===== config.mk =====
export PLATFORM = ihp-sg13g2
export DESIGN_NAME = fetch_instr_queue
export DESIGN_NICKNAME = d
export VERILOG_FILES = /design/src/rtl/fetch_instr_queue.sv
export SDC_FILE = /design/constraint.sdc
export NUM_CORES = 1
export LEC_CHECK = 0
export BUFFER_PORTS_ARGS = -buffer_cell sg13g2_buf_4
export CORE_AREA = 24 24 337 340
export CTS_CLUSTER_SIZE = 8
export DETAILED_ROUTE_END_ITERATION = 10
export DIE_AREA = 0 0 361 364
export PLACE_DENSITY = 0.82
export SLEW_MARGIN = 20
export SYNTH_ARGS = -nofsm -noshare
export SYNTH_HDL_FRONTEND = slang
export SYNTH_SLANG_ARGS = --single-unit

===== constraint.sdc =====
create_clock -name clk -period 1.5 [get_ports clk]
set_clock_uncertainty 0.05 [all_clocks]
set_input_delay 0.075 -clock clk [delete_from_list [all_inputs] [get_ports clk]]
set_output_delay 0.075 -clock clk [all_outputs]
set_load 0.05 [all_outputs]

===== src/rtl/fetch_instr_queue.sv =====
// Dual-issue Fetch->Decode instruction queue; optional same-cycle bypass via IBUF_BYPASS_EN.
// Latency: 1 cycle from push to output (0 cycles when IBUF_BYPASS_EN and the queue is nearly empty).
// Backpressure: in_ready drops when fewer than 2 slots are free; pushes while !in_ready are dropped.
module fetch_instr_queue #(
    parameter int DEPTH = 8,
    parameter int DW    = 32
) (
    input  logic                     clk,
    input  logic                     reset,
    input  logic                     flush,
    input  logic                     in_valid_a,
    input  logic [DW-1:0]            in_pc_a,
    input  logic [DW-1:0]            in_instr_a,
    input  logic                     in_valid_b,
    input  logic [DW-1:0]            in_pc_b,
    input  logic [DW-1:0]            in_instr_b,
    output logic                     in_ready,
    output logic                     out_valid_a,
    output logic [DW-1:0]            out_pc_a,
    output logic [DW-1:0]            out_instr_a,
    output logic                     out_valid_b,
    output logic [DW-1:0]            out_pc_b,
    output logic [DW-1:0]            out_instr_b,
    input  logic [1:0]               out_take,
    output logic [$clog2(DEPTH):0]   count
);
    localparam int PW = $clog2(DEPTH);
    localparam int CW = PW + 1;

    typedef struct packed {
        logic [DW-1:0] pc;
        logic [DW-1:0] instr;
    } entry_t;

    entry_t        mem [DEPTH];
    logic [PW-1:0] head, tail;
    logic [PW-1:0] head_p1, tail_p1;

    entry_t     ent_a, ent_b, sel_a, sel_b, wr_0;
    logic [1:0] take, n_in, n_out, st_vis, avail, pop_st, n_byp, n_wr;
    logic [2:0] vis_sum;

    assign ent_a   = '{pc: in_pc_a, instr: in_instr_a};
    assign ent_b   = '{pc: in_pc_b, instr: in_instr_b};
    assign head_p1 = head + PW'(1);
    assign tail_p1 = tail + PW'(1);

    // Credit comes only from registered occupancy, never from a same-cycle pop.
    assign in_ready = (count <= CW'(DEPTH - 2));

    always_comb begin
        take = (out_take == 2'd3) ? 2'd2 : out_take;
        n_in = 2'd0;
        if (in_ready && in_valid_a) begin
            n_in = in_valid_b ? 2'd2 : 2'd1;
        end
        st_vis  = (count >= CW'(2)) ? 2'd2 : count[1:0];
        vis_sum = {1'b0, st_vis} + {1'b0, n_in};
`ifdef IBUF_BYPASS_EN
        avail = flush ? st_vis : ((vis_sum >= 3'd2) ? 2'd2 : vis_sum[1:0]);
`else
        avail = st_vis;
`endif
        n_out  = (take < avail) ? take : avail;
        // Stored entries are older than incoming ones, so pops drain storage first.
        pop_st = (n_out < st_vis) ? n_out : st_vis;
        n_byp  = n_out - pop_st;
        n_wr   = n_in - n_byp;
        wr_0   = (n_byp == 2'd0) ? ent_a : ent_b;
    end

    always_comb begin
        sel_a = mem[head];
        sel_b = mem[head_p1];
`ifdef IBUF_BYPASS_EN
        if (st_vis == 2'd0) begin
            sel_a = ent_a;
            sel_b = ent_b;
        end else if (st_vis == 2'd1) begin
            sel_b = ent_a;
        end
`endif
        out_valid_a = !reset && (avail >= 2'd1);
        out_valid_b = !reset && (avail == 2'd2);
        out_pc_a    = out_valid_a ? sel_a.pc    : '0;
        out_instr_a = out_valid_a ? sel_a.instr : '0;
        out_pc_b    = out_valid_b ? sel_b.pc    : '0;
        out_instr_b = out_valid_b ? sel_b.instr : '0;
    end

    always_ff @(posedge clk) begin
        if (reset || flush) begin
            head  <= '0;
            tail  <= '0;
            count <= '0;
        end else begin
            head  <= head + PW'(pop_st);
            tail  <= tail + PW'(n_wr);
            count <= count + CW'(n_in) - CW'(n_out);
        end
    end

    // Storage carries no reset; validity is tracked entirely by count.
    always_ff @(posedge clk) begin
        if (!reset && !flush) begin
            if (n_wr != 2'd0) begin
                mem[tail] <= wr_0;
            end
            if (n_wr == 2'd2) begin
                mem[tail_p1] <= ent_b;
            end
        end
    end

    a_count_max: assert property (@(posedge clk) disable iff (reset) count <= CW'(DEPTH));
    a_b_needs_a: assert property (@(posedge clk) disable iff (reset)
                                  (in_valid_b && !in_valid_a) |-> (n_in == 2'd0));
    a_byp_le_in: assert property (@(posedge clk) disable iff (reset) n_byp <= n_in);

endmodule


==> parameters.txt, run 1 <==
Parameter                              Value

Run status
  Outcome    finished, violations left
  Violations in the final reports    fanout limit, setup timing

Routing
  Per-cell via count in the routed design    7.94
  Sum of Metal3 wire segment lengths after detailed routing    83700 um
  Metal4 wire len    39200 um
  Pre-antenna DRT Iters    5
  DRT iter0 DRCs    5356
  Via count    36120
  Number of nets with antenna violations after routing    0
  Top Layer Used    Metal5
  Aggregate routed wire length    215000 um
  Total DRC errors in the routed layout    0
  Routed len/inst    47.3 um
  WL Metal2    90200 um

Logic synthesis
  Register area share after synthesis    43.2%
  Post-Synthesis Cells    3293
  Mean cell area of the mapped netlist    18.0 um^2
  Post-synthesis instance area    0.0592 mm^2
  Post-synth top area cell    dfrbpq_1
  Area fraction of the dominant cell type after synthesis    43.2%
  Yosys warning total    1
  Ranking of synthesized cells by area    dfrbpq_1 43%, a22oi_1 9.7%, mux2_1 9.4%
  Flops & latches, synth    522
  Count of cell types in the netlist    39

Finish
  Synthesis-to-layout area growth    37.6%
  Final core utilization    83.9%
  Fin nets    4669
  Final cell count without fillers    4547
  Number of filler cells placed in the layout    2417
  Flip-flop and latch area    0.0256 mm^2
  Area occupied by multi-input gates    0.0248 mm^2
  Fraction of layout instances using a drive strength above 1    23.2%
  Number of antenna diodes    0

Hold path
  Source of the worst hold timing path    out_take[1]
  Class of the worst hold path    in2reg
  Worst Hold Path EP    head[0]
  Depth of the worst hold-timing path    5

Power
  Leak pwr    2090 nW
  Maximum ir drop on the vdd rail    0.0416 V
  Power density of the placed cells    531 mW/mm^2

Timing
  Max-slew headroom at the worst pin    89.3%
  Final-report max-slew violation count    0
  Maximum operating frequency    518 MHz
  Hold Worst Slack    0.155 ns
  Number of hold violations in the final report    0
  Pins over their fanout limit    1
  Share of the clock period used by the worst path after layout    129%
  Final critical delay including setup and external delays    1.93 ns
  Worst-Margin Slew    0.268 ns
  Number of setup violations in the final report    631
  Unrepaired setup endpoints after global routing    true
  Worst setup margin    -0.431 ns

Placed design
  Post-DP HPWL    115000 um
  # placed instances    4158
  Dpl ws    -0.172 ns
  Gp weighted congestion    0.550
  Count of port buffers added during placement    269

Clocking
  Number of sinks handled by clock tree synthesis    522
  Source-to-sink clock delay at the later pin of the worst-skew pair    0.35 ns
  Number of CTS-inserted buffers    83
  CTS tree    done
  H-tree depth    4
  Clock-pin slew reported for the worst setup and hold paths after clock tree synthesis    0.03 ns
  Master cell of the clock root buffer    buf_16
  Largest buffer count on any clock path    3

Critical path
  Startpoint types    flop
  Destination of the worst register-to-register timing path    mem[1][19]
  Setup CP Type    reg2out
  Logic depth of the worst register-to-register path    11
  Required time at the endpoint of the critical path    1.37 ns
  Critical Path End Type    primary output
  Reg2Reg Launch Point    count[3]
  Critical path fanouts, max    8
  Endpoint arrival time on the critical path    1.81 ns
  Worst reg2reg setup slack    -0.23 ns

Flow run
  Max-capacitance violation count    0

Die
  Starting Density    61.0%
  Total Die Area    0.131 mm^2
  Num rows    82
  Tap cell count    0
  Number of I/O pins    270
  Die height    364 um
  Area of the placeable core    0.0970 mm^2
  Die Wd    361 um

Global routing
  Global-route congestion overflow total    0
  Maximum number of pins on one net before global-route repair    17
  Via count of the first global-routing pass    30350
  Overall routing resource usage    16.7%
  Antenna violations before repair    0
  Global-route wire length before repair    253000 um
layout by cell type (no fill, tap or decap), drive strengths merged, types with 62 or more instances in the layout:
cell type,netlist,routed
o21ai,546,546
a22oi,528,528
buf,418,1019
tiehi,1,522
nand2,62,62
dfrbpq,522,522
mux2,307,307
nor2,140,140
mux4,135,135
dlygate4sd3,0,132
inv,524,524
final cells by class:
cell class              count  share of cell area (%)
flip-flops and latches    522                    31.4
inverters                 524                    3.51
repair buffers           1053                    24.5
multi-input cells        1828                    30.5
tie cells                 522                    4.65
clock buffers              98                    5.46
stage by stage:
stage               total power, mW  setup TNS [ns]  area (um^2)
finish                         43.2          -83.11        81400
global route                   43.8         -117.10        81400
CTS                            41.4          -20.90        76000
detailed placement             26.8           -2.36        65900
global placement               26.5        -0.00317        65900
floorplan                      25.2               0        63000
cell usage after synthesis, drive strengths merged:
cell / n
nand2: 62
nor3: 24
nor4: 5
and2: 8
nor2b: 4
mux4: 135
o21ai: 546
xnor2: 6
or2: 11
and3: 4
buf: 418
nand2b: 2
or3: 3
a21oi: 24
a22oi: 528
nor2: 140
nand4: 2
nand3: 6
mux2: 307
inv: 524
tiehi: 1
and4: 4
xor2: 2
or4: 2
a221oi: 3
dfrbpq: 522
worst max-delay path, stage by stage (launching register included):
cell and delay [ns]:
dfrbpq_2 0.25, buf_8 0.12, nor2b_2 0.11, buf_8 0.13, buf_1 0.13, a22oi_1 0.11, o21ai_1 0.08, nor2_1 0.08
nor3_1 0.17, buf_2 0.16, buf_8 0.10
how the worst max path moves through the flow:
stage	start	endpoint	cells after the start	slack, ns
after floorplan	count[1]	mem[7][10]	10	0.008
after global placement	head[0]	out_instr_b[30]	6	-0.003
after detailed placement	count[3]	mem[5][39]	8	-0.17
after CTS	head[1]	out_pc_b[10]	8	-0.23
after global routing	head[1]	out_pc_b[13]	10	-0.60
final	head[1]	out_pc_b[13]	10	-0.43
where the power goes:
part	internal (mW)	switching, mW	total, mW
combinational	3.35	4.25	7.60
sequential	20.5	0.684	21.2
clock	9.48	4.96	14.4
total	33.3	9.89	43.2
metal layers:
layer | global-route usage [%] | up-vias
Metal3 | 25.4 | 4700
Metal2 | 41.1 | 17048
Metal4 | 2.15 | 253
Metal5 | 0.123 | -
Metal1 | - | 14119
state kept, by name (all words and copies together) (netlist names):
name / cells
tail: 3
head: 3
mem: 512
count: 4
cell families after synthesis:
| kind of cell | Yosys count | share of synthesized area [%] |
|---|---|---|
| compound gates | 1101 | 18.5 |
| xor+xnor | 8 | 0.196 |
| buf+inv | 942 | 16.0 |
| flops | 522 | 43.2 |
| mux | 442 | 18.1 |
| other cells | 1 | 0.0123 |
| simple gates | 277 | 3.93 |
repair_timing:
item / in CTS / in global routing
setup endpoints to repair: 237 / 573
hold buffers: 132 / 0
hold endpoints to repair: 518 / 0
setup buffers: 18 / 150
pin swaps: 50 / 144
resized for setup: 491 / 462
(Power assumes the default switching activity.)
==> run 2, diff against run 1 <==
--- a/config.mk
+++ b/config.mk
@@ -6,11 +6,10 @@
 export NUM_CORES = 1
 export LEC_CHECK = 0
 export BUFFER_PORTS_ARGS = -buffer_cell sg13g2_buf_4
-export CORE_AREA = 24 24 337 340
+export CORE_AREA = 24 24 470 473
 export CTS_CLUSTER_SIZE = 8
 export DETAILED_ROUTE_END_ITERATION = 10
-export DIE_AREA = 0 0 361 364
-export PLACE_DENSITY = 0.82
+export DIE_AREA = 0 0 494 497
 export SLEW_MARGIN = 20
 export SYNTH_ARGS = -nofsm -noshare
 export SYNTH_HDL_FRONTEND = slang
==> run 2 against run 1 <==
Via count decreased by 19%. Utilization decreased by 42 points. Sequential share of layout area decreased by 0.79 points. Fmax increased by 14%. Combinational power decreased by 8.0%. Count of clock-buffer cells in the layout unchanged. Global-route usage decreased by 8.0 points. Non-clock buffer count increased by 28. Critical endpoint is now out_instr_b[14]. The run still ends with fanout limit, setup timing unresolved. Setup slack improved by 0.24 ns. Total power decreased by 2.5%. Wire length decreased by 20%. Largest cell class unchanged. Critical path depth unchanged.
==> parameters.txt, run 2 (synthesis gave the netlist of run 1 again) <==
Parameter                              Value

Routing
  DRT iter0 DRCs    2258
  Pre-antenna DRT Iters    5
  Routed len/inst    37.6 um
  Total DRC errors in the routed layout    0
  Per-cell via count in the routed design    6.38
  Aggregate routed wire length    172000 um
  Via count    29218
  Number of nets with antenna violations after routing    0

Finish
  Top reg by flops    mem
  Number of filler cells placed in the layout    11578
  Largest registers    mem (512), count (4)
  Most common cell after layout, fill and taps aside    o21ai_1
  Highest-count cells in the layout ignoring fill and taps    546 x o21ai_1, 528 x a22oi_1, 522 x tiehi, 520 x inv_1, 514 x dfrbpq_1
  Fraction of layout instances using a drive strength above 1    23.2%
  Flip-flop and latch area    0.0256 mm^2
  Largest register FFs    512
  Area occupied by multi-input gates    0.0248 mm^2
  Final core utilization    42.0%
  Synthesis-to-layout area growth    41.1%
  Final cell count without fillers    4577
  Fin nets    4697
  Post-route standard cell area excluding fillers    0.0835 mm^2

Clocking
  H-tree depth    4
  Number of sinks handled by clock tree synthesis    522
  CTS tree    done
  Number of CTS-inserted buffers    83
  Master cell of the clock root buffer    buf_16
  Source-to-sink clock delay at the later pin of the worst-skew pair    0.35 ns
  Clock-pin slew reported for the worst setup and hold paths after clock tree synthesis    0.03 ns
  Largest buffer count on any clock path    3

Power
  Tot Pwr    42.2 mW
  Power density of the placed cells    505 mW/mm^2
  Maximum ir drop on the vdd rail    0.0188 V
  Leak pwr    8120 nW

Critical path
  Setup CP Type    reg2out
  Crit path launch    head[1]
  Required time at the endpoint of the critical path    1.37 ns
  Startpoint types    flop
  Logic depth of the worst register-to-register path    11
  Reg2Reg Launch Point    count[3]
  Critical path fanouts, max    8
  Worst setup endpoint    out_instr_b[14]
  CP Cell Sequence    buf_8, buf_16, buf_16, buf_16, buf_1, mux2_1, o21ai_1, nor2_1, nor3_2, buf_8
  Most frequent cell on the critical path    buf_16
  Worst reg2reg setup slack    -0.09 ns
  Endpoint arrival time on the critical path    1.57 ns
  Slowest cell on the critical path    dfrbpq_2
  Destination of the worst register-to-register timing path    mem[5][5]
  Critical Path End Type    primary output
  Largest stage delay on the critical path    0.20 ns

Placed design
  Gp weighted congestion    0.510
  Post-DP HPWL    129000 um
  # placed instances    4205
  Count of port buffers added during placement    269
  Placed instance area    0.0672 mm^2
  Dpl ws    -0.280 ns

Flow run
  Max-capacitance violation count    0

Timing
  Number of hold violations in the final report    0
  Pins over their fanout limit    1
  Final-report max-slew violation count    0
  Worst-Margin Slew    0.279 ns
  Max-slew headroom at the worst pin    88.9%
  Share of the clock period used by the worst path after layout    113%
  Worst setup margin    -0.192 ns
  Final critical delay including setup and external delays    1.69 ns
  Final-layout setup total negative slack    -17.28 ns
  Maximum operating frequency    591 MHz
  Hold Worst Slack    0.118 ns
  Number of setup violations in the final report    265
  Unrepaired setup endpoints after global routing    true

Hold path
  Source of the worst hold timing path    in_valid_a
  Class of the worst hold path    in2reg

Die
  Starting Density    29.8%
  Total Die Area    0.246 mm^2
  Area of the placeable core    0.199 mm^2
  Die Wd    494 um
  Number of I/O pins    270
  Tap cell count    0
  Die height    497 um
  Num rows    118

Global routing
  Maximum number of pins on one net before global-route repair    17
  Overall routing resource usage    8.71%
  Global-route congestion overflow total    0
  Global-route wire length before repair    242000 um
  Via count of the first global-routing pass    29008
  Antenna violations before repair    3

Run status
  Violations in the final reports    fanout limit, setup timing
  Outcome    finished, violations left
[run 2: cell count changes in the layout (fill, tap and decap cells not counted), sizes merged]
cell	delta
antennanp	+2
buf	+26
dlygate4sd3	+2
[run 2: worst min path at each step]
stage	to	depth (start not counted)
final	tail[0]	6
after global routing	count[0]	6
after CTS	tail[0]	6
after detailed placement	mem[1][37]	2
after global placement	mem[5][51]	2
after floorplan	count[1]	2
[run 2: report_power, final]
group / internal (mW) / switching [mW] / total [mW]
logic: 3.45 / 3.53 / 6.99
registers: 20.5 / 0.481 / 21.0
clock network: 9.48 / 4.71 / 14.2
total: 33.4 / 8.73 / 42.2
[run 2: what timing repair did]
action                                  CTS  global route
hold buffers                            134             0
endpoints found under the setup margin  359           571
endpoints found under the hold margin   521             0
gates resized for setup                 499           424
setup buffers                            39           103
pin swaps                                55           108
[run 2: cell type report]
| type | count | area share [%] |
|---|---|---|
| clock buffers | 98 | 5.32 |
| inverters | 524 | 3.44 |
| diodes | 2 | 0.0130 |
| flip-flops and latches | 522 | 30.6 |
| multi-input cells | 1828 | 29.7 |
| tie cells | 522 | 4.54 |
| repair buffers | 1081 | 26.4 |
[run 2: critical path: cells and delay by family, from the launching register on]
| family | cells | cell delay, ns |
|---|---|---|
| compound gates | 1 | 0.13 |
| buf+inv | 6 | 0.50 |
| flops | 1 | 0.20 |
| mux | 1 | 0.17 |
| simple gates | 2 | 0.21 |
[run 2: per-layer routing]
| metal | track usage, % | vias to the layer above | wire (um) |
|---|---|---|---|
| Metal4 | 0.527 | 11 | 10400 |
| Metal3 | 13.7 | 1279 | 74000 |
| Metal5 | 0 | - | 52 |
| Metal2 | 21.3 | 13748 | 87800 |
| Metal1 | - | 14180 | - |
